`src/rtl/flit_assembler_2_pkg.sv`:
```
// Shared flit field positions and assembler state encoding.
// Bit positions are offsets down from the flit MSB so any flit width works.
package flit_assembler_2_pkg;

  localparam int VALID_OFS = 1;
  localparam int HEAD_OFS  = 2;
  localparam int TAIL_OFS  = 3;
  localparam int VC_OFS    = 4;

  localparam logic [7:0] DROP_MAX = 8'hFF;

  typedef enum logic {
    EXPECT_HEAD,
    EXPECT_TAIL
  } asm_state_t;

endpackage

```
`src/rtl/flit_assembler_2_fifo.sv`:
```
// pkt_fifo_2: generic 2-deep valid/ready FIFO.
// Ports: in_data/in_valid/in_ready push side, out_data/out_valid/out_ready pop side.
module pkt_fifo_2 #(
  parameter int WIDTH = 36
) (
  input  logic             clk,
  input  logic             rst_n,
  input  logic [WIDTH-1:0] in_data,
  input  logic             in_valid,
  output logic             in_ready,
  output logic [WIDTH-1:0] out_data,
  output logic             out_valid,
  input  logic             out_ready
);

  logic [WIDTH-1:0] mem [2];
  logic             wr_ptr;
  logic             rd_ptr;
  logic [1:0]       count;
  logic             push;
  logic             pop;

  assign in_ready  = (count != 2'd2);
  assign out_valid = (count != 2'd0);
  assign out_data  = mem[rd_ptr];
  assign push      = in_valid && in_ready;
  assign pop       = out_valid && out_ready;

  always_ff @(posedge clk or negedge rst_n) begin
    if (!rst_n) begin
      mem[0] <= '0;
      mem[1] <= '0;
      wr_ptr <= 1'b0;
      rd_ptr <= 1'b0;
      count  <= 2'd0;
    end else begin
      if (push) begin
        mem[wr_ptr] <= in_data;
        wr_ptr      <= ~wr_ptr;
      end
      if (pop) begin
        rd_ptr <= ~rd_ptr;
      end
      unique case ({push, pop})
        2'b10:   count <= count + 2'd1;
        2'b01:   count <= count - 2'd1;
        default: count <= count;
      endcase
    end
  end

endmodule

```
`src/rtl/flit_assembler_2.sv`:
```
// Assembles head/tail flit pairs into packets, buffered in a 2-entry FIFO.
// Ports: flit_in/flit_valid_in/flit_ready_out in, data_out/valid_out/ready_in out, error_out, drop_count.
module flit_assembler_2
  import flit_assembler_2_pkg::*;
#(
  parameter int WIDTH_PKT        = 36,
  parameter int VC_ADDRESS_WIDTH = 1,
  parameter int ADDRESS_WIDTH    = 4
) (
  input  logic                    clk,
  input  logic                    rst_n,
  input  logic [WIDTH_PKT/2-1:0]  flit_in,
  input  logic                    flit_valid_in,
  output logic                    flit_ready_out,
  output logic [WIDTH_PKT-1:0]    data_out,
  output logic                    valid_out,
  input  logic                    ready_in,
  output logic                    error_out,
  output logic [7:0]              drop_count
);

  localparam int WIDTH_FLIT = WIDTH_PKT / 2;
  localparam int V_BIT      = WIDTH_FLIT - VALID_OFS;
  localparam int H_BIT      = WIDTH_FLIT - HEAD_OFS;
  localparam int T_BIT      = WIDTH_FLIT - TAIL_OFS;
  localparam int VC_MSB     = WIDTH_FLIT - VC_OFS;

  if (WIDTH_FLIT < 3 + VC_ADDRESS_WIDTH + ADDRESS_WIDTH) begin : g_width_chk
    $error("flit too narrow for control, VC and destination fields");
  end

  asm_state_t            state;
  asm_state_t            state_n;
  logic [WIDTH_FLIT-1:0] head_reg;
  logic [WIDTH_FLIT-1:0] head_n;
  logic                  push;
  logic [WIDTH_PKT-1:0]  push_data;
  logic [1:0]            drop_inc;
  logic [8:0]            drop_sum;
  logic                  accept;
  logic                  f_valid;
  logic                  f_head;
  logic                  f_tail;
  logic                  vc_match;

  assign accept   = flit_valid_in && flit_ready_out;
  assign f_valid  = flit_in[V_BIT];
  assign f_head   = flit_in[H_BIT];
  assign f_tail   = flit_in[T_BIT];
  assign vc_match = (flit_in[VC_MSB -: VC_ADDRESS_WIDTH] ==
                     head_reg[VC_MSB -: VC_ADDRESS_WIDTH]);

  always_comb begin
    state_n   = state;
    head_n    = head_reg;
    push      = 1'b0;
    push_data = '0;
    drop_inc  = 2'd0;
    if (accept && f_valid) begin
      unique case (state)
        EXPECT_HEAD: begin
          unique case (1'b1)
            !f_head: begin
              drop_inc = 2'd1;
            end
            f_head && f_tail: begin
              push      = 1'b1;
              push_data = {flit_in, {WIDTH_FLIT{1'b0}}};
            end
            f_head && !f_tail: begin
              head_n  = flit_in;
              state_n = EXPECT_TAIL;
            end
          endcase
        end
        EXPECT_TAIL: begin
          unique case (1'b1)
            // New head abandons the stored one, then starts afresh.
            f_head && f_tail: begin
              drop_inc  = 2'd1;
              push      = 1'b1;
              push_data = {flit_in, {WIDTH_FLIT{1'b0}}};
              state_n   = EXPECT_HEAD;
            end
            f_head && !f_tail: begin
              drop_inc = 2'd1;
              head_n   = flit_in;
            end
            !f_head && f_tail && vc_match: begin
              push      = 1'b1;
              push_data = {head_reg, flit_in};
              state_n   = EXPECT_HEAD;
            end
            !f_head && !(f_tail && vc_match): begin
              drop_inc = 2'd2;
              state_n  = EXPECT_HEAD;
            end
          endcase
        end
        default: state_n = EXPECT_HEAD;
      endcase
    end
  end

  assign drop_sum = {1'b0, drop_count} + {7'd0, drop_inc};

  always_ff @(posedge clk or negedge rst_n) begin
    if (!rst_n) begin
      state      <= EXPECT_HEAD;
      head_reg   <= '0;
      error_out  <= 1'b0;
      drop_count <= 8'd0;
    end else begin
      state    <= state_n;
      head_reg <= head_n;
      if (drop_inc != 2'd0) begin
        error_out  <= 1'b1;
        drop_count <= drop_sum[8] ? DROP_MAX : drop_sum[7:0];
      end
    end
  end

  pkt_fifo_2 #(
    .WIDTH (WIDTH_PKT)
  ) u_fifo (
    .clk       (clk),
    .rst_n     (rst_n),
    .in_data   (push_data),
    .in_valid  (push),
    .in_ready  (flit_ready_out),
    .out_data  (data_out),
    .out_valid (valid_out),
    .out_ready (ready_in)
  );

endmodule

```
`config.mk`:
```
export PLATFORM = asap7
export DESIGN_NAME = flit_assembler_2
export DESIGN_NICKNAME = d
export VERILOG_FILES = /design/src/rtl/flit_assembler_2_pkg.sv /design/src/rtl/flit_assembler_2_fifo.sv /design/src/rtl/flit_assembler_2.sv
export SDC_FILE = /design/constraint.sdc
export NUM_CORES = 1
export LEC_CHECK = 0
export BUFFER_PORTS_ARGS = -buffer_cell BUFx2_ASAP7_75t_R
export CORE_MARGIN = 1
export CORE_UTILIZATION = 59
export CORNER = TC
export DETAILED_ROUTE_END_ITERATION = 8
export HOLD_SLACK_MARGIN = 5.0
export PLACE_DENSITY = 0.8
export SLEW_MARGIN = 10
export SYNTH_ARGS = -nofsm -noshare
export SYNTH_HDL_FRONTEND = slang
export SYNTH_SLANG_ARGS = --single-unit
export TNS_END_PERCENT = 50
```
`constraint.sdc`:
```
# times in ps, capacitances in fF
create_clock -name clk -period 430 [get_ports clk]
set_clock_uncertainty 10 [all_clocks]
set_input_delay 43 -clock clk [delete_from_list [all_inputs] [get_ports clk]]
set_output_delay 43 -clock clk [all_outputs]
set_load 1 [all_outputs]
```
=== Word-level counts from Yosys, hierarchy flattened ===
Index checks and enable logic that the tools add are counted.

* Output and inout bits: 47
* Bits in registers: 104

* Reduce and logical (&&, ||, !) cells: 21
* $lt $le $gt $ge: 3
* Bitwise operators: 5
* $add $sub $neg: 3
* Equal/unequal tests: 4
* Muxes and demuxes: 24

{| class="wikitable"
|+ Operators with widths
! operator !! count
|-
| two-way mux 36 bit || 6
|-
| case mux 36 bit (2 select lines) || 2
|-
| bitwise mux 72 bit || 1
|-
| demux 36 bit (select 1 bit) || 1
|-
| two-way mux 18 bit || 1
|-
| case mux 2 bit (2 select lines) || 3
|-
| logical AND 1 bit || 11
|-
| adder 8 x 2 -> 9 bit || 1
|-
| two-way mux 8 bit || 1
|-
| two-way mux 1 bit || 6
|-
| nonzero test 2 bit || 3
|-
| >= comparator 2 bit, second input constant || 2
|-
| inverter 1 -> 2 bit || 2
|-
| case mux 1 bit (2 select lines) || 2
|-
| OR reduction 2 bit || 2
|-
| zero test 1 bit || 3
|-
| inverter 1 bit || 3
|-
| OR reduction 3 bit || 1
|-
| adder 2 x 1 -> 2 bit, second input constant || 1
|-
| == test 2 x 1 -> 1 bit, second input constant || 1
|-
| == test 2 bit, second input constant || 1
|-
| less-than comparator 2 x 1 -> 1 bit, second input constant || 1
|-
| two-way mux 2 bit || 1
|-
| inequality test 2 bit, second input constant || 1
|-
| other kinds (3) || 3
|}

=== Longest topological paths before layout ===
Gate-level depths: netlist of the first run.

* Word-level depth: 10
* Depth in mapped cells: 11
* Gate-level depth less buffers: 9

=== Hierarchy ===
From an unflattened synthesis of the first run, not the netlist that was laid out.

* Cell total of the unflattened synthesis: 568
* Area, all modules: 83.106 µm²

{| class="wikitable"
|+ By module, submodules not included
! module !! instances !! area an instance (µm²) !! cells an instance
|-
| pkt_fifo_2 || 1 || 56.454 || 378
|-
| flit_assembler_2 || 1 || 26.652 || 190
|}

=== Least setup slack after synthesis of the first run ===
OpenSTA, ideal clock, no wires.

* Kind: register to register
* From: reg state
* To: reg drop_count[3]
* Stages on the path, launching flop included: 12
* Path buffers: 2
* Required time: 393.6 ps
* Setup slack: 46.9 ps
* Arrival time: 346.6 ps
* Setup time: 26.4 ps
* Path through: DFFASRHQNx1 > BUFx2 > NOR2x1 > OA211x2 > BUFx2 > AND2x2 > FAx1 > NOR2x1 > OA211x2 > AND2x2 > OA211x2 > AOI21x1

* Longest elaborated chain between the ends: 5
* Elaborated cells between the ends (all ways): 6
* Classes of those cells: 1 x add/sub; 3 x mux; 1 x bitwise; 1 x reduce/logical

{| class="wikitable"
|+ RTL lines
! element !! RTL line !! RTL
|-
| from (decl) || flit_assembler_2.sv:32 || <nowiki>asm_state_t state;</nowiki>
|-
| from (signal assigned) || flit_assembler_2.sv:114 || <nowiki>state <= state_n;</nowiki>
|-
| inverter 1 bit || n/a ||
|-
| case mux 2 bit (2 select lines) (*) || flit_assembler_2.sv:60 || <nowiki>unique case (state)</nowiki>
|-
| two-way mux 2 bit (*) || flit_assembler_2.sv:59 || <nowiki>if (accept && f_valid) begin</nowiki>
|-
| adder 8 x 2 -> 9 bit || flit_assembler_2.sv:105 || <nowiki>assign drop_sum = {1'b0, drop_count} + {7'd0, drop_inc};</nowiki>
|-
| two-way mux 8 bit || flit_assembler_2.sv:118 || <nowiki>drop_count <= drop_sum[8] ? DROP_MAX : drop_sum[7:0];</nowiki>
|-
| to (signal assigned) || flit_assembler_2.sv:118 ||
|-
| to (decl) || flit_assembler_2.sv:19 || <nowiki>output logic [7:0] drop_count</nowiki>
|}

Every way passes the cells marked *; elsewhere a longest branch is shown, timed or not.
A chain may end at the register's enable or synchronous reset.

=== Final worst setup path of the first run ===
* From: reg u_fifo.count[0]
* To: reg drop_count[5]

* Longest elaborated chain between the ends: 6
* Elaborated cells between the ends (all ways): 7
* Classes of those cells: 1 x add/sub; 1 x eq/ne; 2 x mux; 3 x reduce/logical

{| class="wikitable"
|+ RTL lines
! element !! RTL line !! RTL
|-
| from (decl) || flit_assembler_2_fifo.sv:19 || <nowiki>logic [1:0] count;</nowiki>
|-
| from (signal assigned) || flit_assembler_2_fifo.sv:45 || <nowiki>2'b10: count <= count + 2'd1;</nowiki>
|-
| from (signal assigned) || flit_assembler_2_fifo.sv:46 || <nowiki>2'b01: count <= count - 2'd1;</nowiki>
|-
| from (signal assigned) || flit_assembler_2_fifo.sv:47 || <nowiki>default: count <= count;</nowiki>
|-
| inequality test 2 bit (*) || flit_assembler_2_fifo.sv:23 || <nowiki>assign in_ready = (count != 2'd2);</nowiki>
|-
| logical AND 1 bit (*) || flit_assembler_2.sv:46 || <nowiki>assign accept = flit_valid_in && flit_ready_out;</nowiki>
|-
| logical AND 1 bit (*) || flit_assembler_2.sv:59 ||
|-
| two-way mux 2 bit (*) || flit_assembler_2.sv:59 ||
|-
| adder 8 x 2 -> 9 bit || flit_assembler_2.sv:105 ||
|-
| two-way mux 8 bit || flit_assembler_2.sv:118 ||
|}

Marks and branches as above.

==> metrics.cfg, run 1 <==
[finish]
nets = 733
diodes = 0
stdcell_count = 799
largest_reg_flops = 68
area_delta_synth_final_pct = 15.6
drive_gt1_share_pct = 31.7

[setup_path]
path_class = register to register
crit_required_ps = 470
worstPathArrival_ps = 410
worst-path-max-fanout = 7
max_stage_delay_ps = 80
cp_top_family = compound AO/OA/AOI/OAI gates
start_kind = register
crit_path_end_kind = register
cp_slowest_cell = DFFASRHQNx1
crit_top_cell = OA211x2
crit_buf_inv = 1
crit_path_cell_trace = INVx2 > OA211x2 > AND2x2 > FAx1 > NOR2x1 > OA211x2 > NAND2x1 > OR4x1 > OA21x2
ff2ff_setup_slack_ps = 60

[floorplan]
rows = 42
die_w_um = 13.5
io_pins = 69
start_util_pct = 60.2
die_area_sq_um = 182
core-area_sq_um = 130
die_y_um = 13.5

[synthesis]
synth_xor_area_share_pct = 1.23
synth_fa_ha_area_share_pct = 0.261
synth_seq_cells = 100
ys_seq_area_share_pct = 48.5
synth_warnings = 1
synth_comb_area_leader = compound AO/OA/AOI/OAI gates
synth_compound_area_share_pct = 23.3
yosysUniqueCellTypes = 31
avgSynthCellArea_sq_um = 0.142
synth-simple-area-share_pct = 16.7
netlist_instances = 550
syn-cell-area_sq_um = 78.1

[timing]
period_needed_ps = 370
fin_crit_sh_pct = 86.1
finalHoldViolCount = 0
tightest_slew_ps = 235
fmax_ghz = 2.70
slew_headroom_pct = 26.6
setup_tns_ps = 0
setup_slack_ps = 59.9
grt_setup_unrepaired = no
drv_slew = 0
setup_violations = 0

[run]
drv_cap = 0

[cts]
clock-sinks = 100
cts_root_buf = BUFx4
post_cts.repair.setup_buffers = 0
cts_hold_buf = 16
clk_latency_ps = 66
cts_tree = built
clockBufferDepth = 2
cts.reportedPaths.clkPinSlew_ps = 27
h-tree-depth = 3
cts_resized = 0
cts_buffers = 9

[detailed_routing]
firstDrtPassIters = 4
antenna_left = 0
wl_m2_um = 534
vias = 5712
via_per_inst = 7.15
route.m3.wl_um = 759
drtIter0Drc = 186
drc_errors = 0
dr_wl_m4_um = 181
wirelength_mm = 1.53
wire_per_inst_um = 1.92

[pwr]
irDropWorstVdd_mv = 4.70
power_density_mw_per_mm2 = 11200
p_leak_nw = 62.5
total_power_mw = 1.01

[placement]
post-place-ws_ps = 40.1
dp_hpwl_mm = 1.04
gp_congestion = 0.555
placed_cells_incl_taps = 767
port_buffers = 67

[grt]
grt_pass1_vias = 5072
grt_remaining_overflow = 0
grt_max_degree = 66
grtUsageTotal_pct = 10.5
grt_pass1_wl_mm = 2.46

[run_status]
outcome = finished clean

[worst_hold_path]
hp-class = primary input to asynchronous set/reset pin

[Yosys cell counts]
master / count / area, sq um
DFFASRHQNx1: 100 / 37.9
INVx1: 82 / 3.59
OA21x2: 71 / 7.25
AND4x1: 49 / 5.00
NAND2x1: 43 / 3.76
AO21x1: 37 / 3.24
BUFx2: 36 / 2.62
OAI21x1: 21 / 2.45
AO32x1: 18 / 2.10
OR3x1: 17 / 1.49
AO21x2: 13 / 1.33
AND2x2: 10 / 0.875
AOI21x1: 7 / 0.816
BUFx6f: 7 / 1.02
NOR2x1: 7 / 0.612
OA211x2: 7 / 0.816
OR4x1: 4 / 0.408
XNOR2x2: 4 / 0.642
AND2x4: 2 / 0.292
BUFx3: 2 / 0.175
OR2x2: 2 / 0.175
XOR2x2: 2 / 0.321
AND5x1: 1 / 0.117
BUFx12f: 1 / 0.262
FAx1: 1 / 0.204
INVx2: 1 / 0.0583
NAND2x2: 1 / 0.146
NAND3x1: 1 / 0.160
OA31x2: 1 / 0.219
TIEHIx1: 1 / 0.0437
TIELOx1: 1 / 0.0437
[metrics by stage]
stage / cell area (sq um) / util [%] / hold WS [ps]
finish: 90.3 / 69.6 / 0.664
global route: 90.3 / 69.6 / 6.26
CTS: 90.3 / 69.6 / 11.3
detailed placement: 87.0 / 67.0 / 46.7
global placement: 87.0 / 67.0 / 46.2
floorplan: 82.5 / - / 11.8
[metal layers]
| layer | up-vias | global-route usage, % | share of wire (%) |
|---|---|---|---|
| M1 | 2086 | - | - |
| M4 | 64 | 2.50 | 12 |
| M7 | - | 0 | 0 |
| M5 | 0 | 3.60 | 3.7 |
| M3 | 443 | 20.6 | 50 |
| M6 | 0 | 0 | 0 |
| M2 | 3119 | 25.2 | 35 |
[area by class of cell]
cell class	instances	area, sq um
fill	674	39.5
clock buffer	15	2.08
multi-input combinational	319	32.4
timing repair buffer	96	7.32
tap	84	2.45
tie	101	4.42
inverter	83	3.66
sequential	100	37.9
clock inverter	1	0.0729
[final timing paths]
| check | from | endpoint | depth (start not counted) |
|---|---|---|---|
| max | u_fifo.count[0]$_DFFE_PN0P_ | drop_count[5]$_DFFE_PN0P_ | 9 |
| min | rst_n | u_fifo.mem[10]$_DFFE_PN0P_ | 2 |
| max reg2reg | u_fifo.count[0]$_DFFE_PN0P_ | drop_count[5]$_DFFE_PN0P_ | 9 |
| min reg2reg | head_reg[17]$_DFFE_PN0P_ | head_reg[17]$_DFFE_PN0P_ | 1 |
| max in group asynchronous | rst_n | drop_count[2]$_DFFE_PN0P_ | 3 |
| min in group clk | ready_in | u_fifo.rd_ptr$_DFFE_PN0P_ | 3 |
[kinds of logic after synthesis]
| kind of cell | after synthesis |
|---|---|
| flops | 100 |
| simple gates | 137 |
| fa+ha+maj | 1 |
| compound gates | 175 |
| buf+inv | 129 |
| other cells | 2 |
| xor+xnor | 6 |
[where the power goes]
group          switching [mW]  total [mW]  internal, mW
Clock                  0.0892       0.182        0.0930
Sequential             0.0461       0.368         0.322
Combinational           0.228       0.458         0.230
[placed cells by master, fill, tap and decap left out, drive strengths merged]
master     instances
BUF              111
DFFASRHQN        100
TIEHI            100
INV               84
OA21              71
AO21              50
AND4              49
NAND2             44
OAI21             21
AO32              18
OR3               17
AND2              12
NOR2               7
OA211              7
AOI21              7
XNOR2              4
OR4                4
XOR2               2
OR2                2
OA31               1
AND5               1
NAND3              1
FA                 1
TIELO              1
[worst register-to-register path: cells and delay by family (launching register included)]
kind | cells | stage delay (ps)
simple gates | 4 | 100
buf+inv | 1 | 24
flops | 1 | 80
compound gates | 3 | 111
fa+ha+maj | 1 | 30
Power figures use the tool's default switching activity.
==> run 2: changes to the inputs <==
ABC_AREA = 1   (was unset)
CORE_UTILIZATION = 60   (was 59)
PLACE_DENSITY = 0.81   (was 0.8)
==> metrics.cfg, run 2 <==
[finish]
final_cell_mix = OAI21x1, DFFASRHQNx1, TIEHIx1, INVx1, BUFx2
final_common_cell = OAI21x1
area_delta_synth_final_pct = 13.7
drive_gt1_share_pct = 19.1  ; -13 points
diodes = 0  ; unchanged
final_util_pct = 68.9  ; -0.65 points
nets = 806  ; +10%
stdcell_count = 874  ; +9.4%
largest_reg_flops = 68  ; unchanged

[synthesis]
ys_async_sr_fraction_pct = 100  ; unchanged
netlist.area_leader.share_pct = 44.1  ; -4.4 points
synthTopCellsByCount = OAI21x1, DFFASRHQNx1, INVx1
syn-cell-area_sq_um = 85.9  ; +9.9%
synth_warnings = 1  ; unchanged
ys_seq_area_share_pct = 44.1  ; -4.4 points
ys.flop_type = DFFASRHQNx1
synth_area_leaders = DFFASRHQNx1, OAI21x1, NOR2x1
synth_most_common_cell = OAI21x1
avgSynthCellArea_sq_um = 0.141  ; -0.87%
netlist_instances = 610  ; +11%
synth_seq_cells = 100  ; unchanged
yosysUniqueCellTypes = 29  ; -6.5%
yosys.area.top_type = DFFASRHQNx1

[grt]
grtUsageTotal_pct = 10.5  ; -0.039 points
grt_max_degree = 59  ; -11%
grt_pass1_vias = 5612  ; +11%
grt_remaining_overflow = 0  ; unchanged
grt_pass1_wl_mm = 2.62  ; +6.8%

[placement]
gp_congestion = 0.542  ; -2.3%
post-place-ws_ps = 56.3  ; +16.2 ps
port_buffers = 67  ; unchanged
placed_cells_incl_taps = 835  ; +8.9%
dp_hpwl_mm = 1.10  ; +6.1%

[pwr]
total_power_mw = 0.684  ; -32%
p_leak_nw = 70.8  ; +13%
irDropWorstVdd_mv = 3.38  ; -28%
power_density_mw_per_mm2 = 7000  ; -37%

[timing]
setup_tns_ps = 0  ; unchanged
period_needed_ps = 377  ; +6.69 ps
setup_slack_ps = 53.2  ; -6.69 ps
grt_setup_unrepaired = no
tightest_slew_ps = 198  ; -37.1 ps
slew_headroom_pct = 38.2  ; +12 points
setup_violations = 0  ; unchanged
drv_slew = 0  ; unchanged
fin_crit_sh_pct = 87.6  ; +1.6 points
finalHoldViolCount = 0  ; unchanged
fmax_ghz = 2.65  ; -1.8%

[detailed_routing]
wirelength_mm = 1.60  ; +4.8%
drtIter0Drc = 111  ; -40%
via_per_inst = 6.67  ; -6.7%
antenna_left = 0  ; unchanged
firstDrtPassIters = 3  ; -1
vias = 5832  ; +2.1%
wire_per_inst_um = 1.84  ; -4.2%
drc_errors = 0  ; unchanged

[floorplan]
io_pins = 69  ; unchanged
rows = 44  ; +4.8%
core-area_sq_um = 142  ; +9.2%
die_area_sq_um = 195  ; +6.9%
start_util_pct = 60.6  ; +0.41 points
die_y_um = 14.0  ; +3.4%
die_w_um = 14.0  ; +3.4%

[run_status]
outcome = finished clean

[setup_path]
crit_required_ps = 467  ; -3 ps
start_kind = register
worstPathArrival_ps = 414  ; +4 ps
crit_path_end_kind = register
ff2ff_setup_slack_ps = 53  ; -7 ps
worst-path-max-fanout = 5  ; -2
path_class = register to register

[worst_hold_path]
hp-class = primary input to register

[run]
drv_cap = 0  ; unchanged

[cts]
cts.reportedPaths.clkPinSlew_ps = 27  ; about the same
cts_root_buf = BUFx4
cts_buffers = 9  ; unchanged
clockBufferDepth = 2  ; unchanged
h-tree-depth = 3  ; unchanged
clock-sinks = 100  ; unchanged
clk_latency_ps = 65  ; about the same
cts_tree = built

-- run 2: cell count changes in the layout (fill, tap and decap cells not counted), moves of 12 or more --
| cell | delta |
|---|---|
| AND3x1 | +17 |
| AND4x1 | -48 |
| AO21x1 | +12 |
| AO21x2 | -13 |
| AO32x1 | -18 |
| AOI21x1 | +16 |
| INVx1 | +14 |
| NOR2x1 | +49 |
| OA21x2 | -68 |
| OAI21x1 | +120 |
| OR3x1 | -15 |
-- run 2: worst paths after layout --
path,from,endpoint,cells after the start
hold reg to reg,u_fifo.mem[70]$_DFFE_PN0P_,u_fifo.mem[70]$_DFFE_PN0P_,1
hold / removal,flit_in[3],head_reg[3]$_DFFE_PN0P_,3
setup / recovery,u_fifo.count[0]$_DFFE_PN0P_,drop_count[3]$_DFFE_PN0P_,11
min in group asynchronous,rst_n,u_fifo.mem[59]$_DFFE_PN0P_,3
setup reg to reg,u_fifo.count[0]$_DFFE_PN0P_,drop_count[3]$_DFFE_PN0P_,11
max in group asynchronous,rst_n,u_fifo.mem[33]$_DFFE_PN0P_,4
-- run 2: cells by family (layout without fill, tap and decap cells) --
family                     after synthesis  after routing  share of synthesized area [%]
AOI/OAI and AO/OA                      216            216                           27.6
xor gates and xnor gates                 7              7                           1.31
adders and majority gates                1              1                          0.238
buffers and inverters                  140            217                           10.7
DFF                                    100            100                           44.1
other                                    2            101                          0.102
and+or+nand+nor                        144            144                           16.0
-- run 2: layout make-up --
class / count / area (sq um)
tie cells: 101 / 4.42
clock buffers: 14 / 1.78
flip-flops and latches: 100 / 37.9
fillers: 753 / 44.1
multi-input cells: 368 / 38.8
inverters: 101 / 4.58
repair buffers: 102 / 7.71
well taps: 88 / 2.57
-- run 2: worst max-delay path: stages (launching register included) --
cell	delay, ps
DFFASRHQNx1	91
INVx3	18
NOR2x2	19
NOR2x2	21
NAND2x2	17
NOR2x1	19
FAx1	28
NOR2x1	31
NAND2x1	21
OR3x1	43
AND2x2	28
OAI21x1	11
-- run 2: per-layer routing --
metal / wire length (um) / part of all wire [%] / vias up / GRT usage [%]
M5: 50 / 3.1 / 0 / 3.22
M6: 0 / 0 / 0 / 0
M3: 873 / 54 / 364 / 22.8
M1: - / - / 2181 / -
M7: 0 / 0 / - / 0
M4: 152 / 9.5 / 49 / 2.19
M2: 528 / 33 / 3238 / 22.6
-- run 2: power by group --
group          leakage (nW)  internal (mW)  switching (mW)
Combinational          53.3         0.0828           0.185
Clock                  2.30         0.0770          0.0850
Sequential             15.1          0.230          0.0248
-- run 2: timing repair --
| action | 4_1_cts | 5_1_grt |
|---|---|---|
| setup buffers | 0 | 0 |
| endpoints found under the setup margin | 0 | 0 |
| hold endpoints to repair | 101 | 8 |
| resized for setup | 0 | 0 |
| hold buffers | 18 | 7 |
-- run 2: metrics by stage --
step | hold WS [ps] | area (sq um)
6_report | 9.72 | 97.7
5_1_grt | 5.80 | 97.7
4_1_cts | 5.39 | 97.2
3_5_place_dp | 46.5 | 94.1
3_3_place_gp | 45.7 | 94.1
2_1_floorplan | 11.8 | 90.2
==> run 3: changes to the inputs <==
CELL_PAD_IN_SITES_DETAIL_PLACEMENT = 0   (was unset)
CELL_PAD_IN_SITES_GLOBAL_PLACEMENT = 1   (was unset)
CORE_ASPECT_RATIO = 1.1   (was unset)
CORE_UTILIZATION = 48   (was 60)
PLACE_DENSITY = 0.8   (was 0.81)
==> metrics.cfg, run 3 (synthesis results as in run 2) <==
[timing]
fin_crit_sh_pct = 87.2  ; -0.44 points
slew_headroom_pct = 43.7  ; +5.6 points
setup_tns_ps = 0  ; unchanged
setup_violations = 0  ; unchanged
finalHoldViolCount = 0  ; unchanged
period_needed_ps = 375  ; -1.91 ps
fmax_ghz = 2.67  ; +0.51%
tightest_slew_ps = 180  ; -17.8 ps
drv_slew = 0  ; unchanged
grt_setup_unrepaired = no

[detailed_routing]
drtIter0Drc = 91  ; -18%
antenna_left = 0  ; unchanged
drc_errors = 0  ; unchanged
wirelength_mm = 1.68  ; +4.7%
firstDrtPassIters = 3  ; unchanged
vias = 5746  ; -1.5%
via_per_inst = 6.41  ; -3.9%
wire_per_inst_um = 1.87  ; +2.1%

[cts]
post_cts.repair.setup_buffers = 0  ; unchanged
cts_root_buf = BUFx4
cts_buffers = 9  ; unchanged
clockBufferDepth = 2  ; unchanged
cts.reportedPaths.clkPinSlew_ps = 27  ; about the same
clock-sinks = 100  ; unchanged
cts_tree = built
cts_resized = 0  ; unchanged
clk_latency_ps = 66  ; +2 ps
cts_hold_buf = 24  ; +6
h-tree-depth = 3  ; unchanged

[pwr]
irDropWorstVdd_mv = 4.09  ; +21%
p_leak_nw = 70.9  ; +0.13%
power_density_mw_per_mm2 = 6720  ; -4.0%

[setup_path]
ff2ff_setup_slack_ps = 55  ; +2 ps
cp_top_family = simple AND/OR/NAND/NOR gates
worstPathArrival_ps = 411  ; -3 ps
crit_cells = 11  ; unchanged
path_class = register to register
crit_path_cell_trace = INVx3 > NOR2x2 > NOR2x2 > NAND2x2 > NOR2x1 > FAx1 > NOR2x1 > NAND2x1 > OR3x1 > AND2x2 > OAI21x1
start_kind = register
crit_path_end_kind = register
crit_required_ps = 466  ; about the same
rr_endpoint = drop_count[3]$_DFFE_PN0P_
max_stage_delay_ps = 90  ; about the same
cp_slowest_cell = DFFASRHQNx1
worst-path-max-fanout = 5  ; unchanged
r2r_start = u_fifo.count[0]$_DFFE_PN0P_
crit_buf_inv = 1  ; unchanged
reg2reg_depth = 11  ; unchanged

[floorplan]
core-area_sq_um = 175  ; +23%
die_area_sq_um = 237  ; +21%
die_w_um = 14.8  ; +5.7%
die_y_um = 16.0  ; +15%
rows = 51  ; +16%
io_pins = 69  ; unchanged
start_util_pct = 49.2  ; -11 points

[worst_hold_path]
hold_start = flit_in[2]
hold-path-cell-count = 3  ; unchanged
hold_end = head_reg[2]$_DFFE_PN0P_
hp-class = primary input to register

[finish]
multi_input_area_sq_um = 38.8  ; unchanged
nets = 814  ; +0.99%
drive_gt1_share_pct = 19.9  ; +0.82 points
area_delta_synth_final_pct = 14.6
final_cell_mix = OAI21x1, BUFx2, DFFASRHQNx1, TIEHIx1, INVx1
diodes = 0  ; unchanged
final_util_pct = 56.3  ; -13 points
fillers = 985  ; +31%
largest_reg_flops = 68  ; unchanged
final_common_cell = OAI21x1
register_area_sq_um = 37.9  ; unchanged
final_cell_area_sq_um = 98.4  ; +0.72%

[grt]
grtUsageTotal_pct = 9.05  ; -1.4 points
grt_pass1_vias = 5612  ; unchanged
grt_pass1_wl_mm = 2.74  ; +4.5%
grt_remaining_overflow = 0  ; unchanged
grt_max_degree = 67  ; +14%

[placement]
dp_hpwl_mm = 1.12  ; +2.1%
placed_area_sq_um = 94.6  ; +0.46%
gp_congestion = 0.547  ; +0.81%
port_buffers = 67  ; unchanged

[run]
drv_cap = 0  ; unchanged

[run_status]
outcome = finished clean

## run 3: layout make-up
class                      instances  area share (%)
timing repair buffer             110            8.53
tie                              101            4.49
sequential                       100            38.5
clock inverter                     2           0.148
multi-input combinational        368            39.4
inverter                         101            4.65
tap                              102            3.02
clock buffer                      12            1.26
## run 3: worst min-delay path, delay by kind of cell
family | cells | cell delay, ps
compound gates | 1 | 22
buf+inv | 2 | 36
## run 3: worst max-delay path by stage
stage / from / end
floorplan: u_fifo.count[0]$_DFFE_PN0P_ / drop_count[1]$_DFFE_PN0P_
global placement: u_fifo.count[0]$_DFFE_PN0P_ / drop_count[1]$_DFFE_PN0P_
detailed placement: u_fifo.count[0]$_DFFE_PN0P_ / drop_count[4]$_DFFE_PN0P_
CTS: u_fifo.count[0]$_DFFE_PN0P_ / drop_count[3]$_DFFE_PN0P_
global route: u_fifo.count[0]$_DFFE_PN0P_ / drop_count[4]$_DFFE_PN0P_
finish: u_fifo.count[0]$_DFFE_PN0P_ / drop_count[3]$_DFFE_PN0P_
## run 3: power breakdown
| group | switching [mW] | internal (mW) | total (mW) |
|---|---|---|---|
| Combinational | 0.183 | 0.0835 | 0.267 |
| Clock | 0.0872 | 0.0522 | 0.139 |
| Sequential | 0.0258 | 0.230 | 0.256 |
| Total | 0.296 | 0.366 | 0.662 |
## run 3: metal layers
metal	up-vias	wire length [um]	GRT usage (%)
M3	256	897	19.2
M4	42	137	2.39
M2	3251	609	20.4
M5	0	35	2.11
M6	0	0	0
M7	-	0	0
M1	2197	-	-
## run 3: metrics by stage
step           power, mW  std cells  worst slack, ps  hold WS [ps]
3_5_place_dp       0.526        848             56.5          46.5
6_report           0.662        896             55.1          9.14
5_1_grt            0.691        896             39.1          5.74
3_3_place_gp       0.524        848             62.1          46.0
2_1_floorplan      0.483        709             39.3          11.8
4_1_cts            0.666        886             53.5          5.83
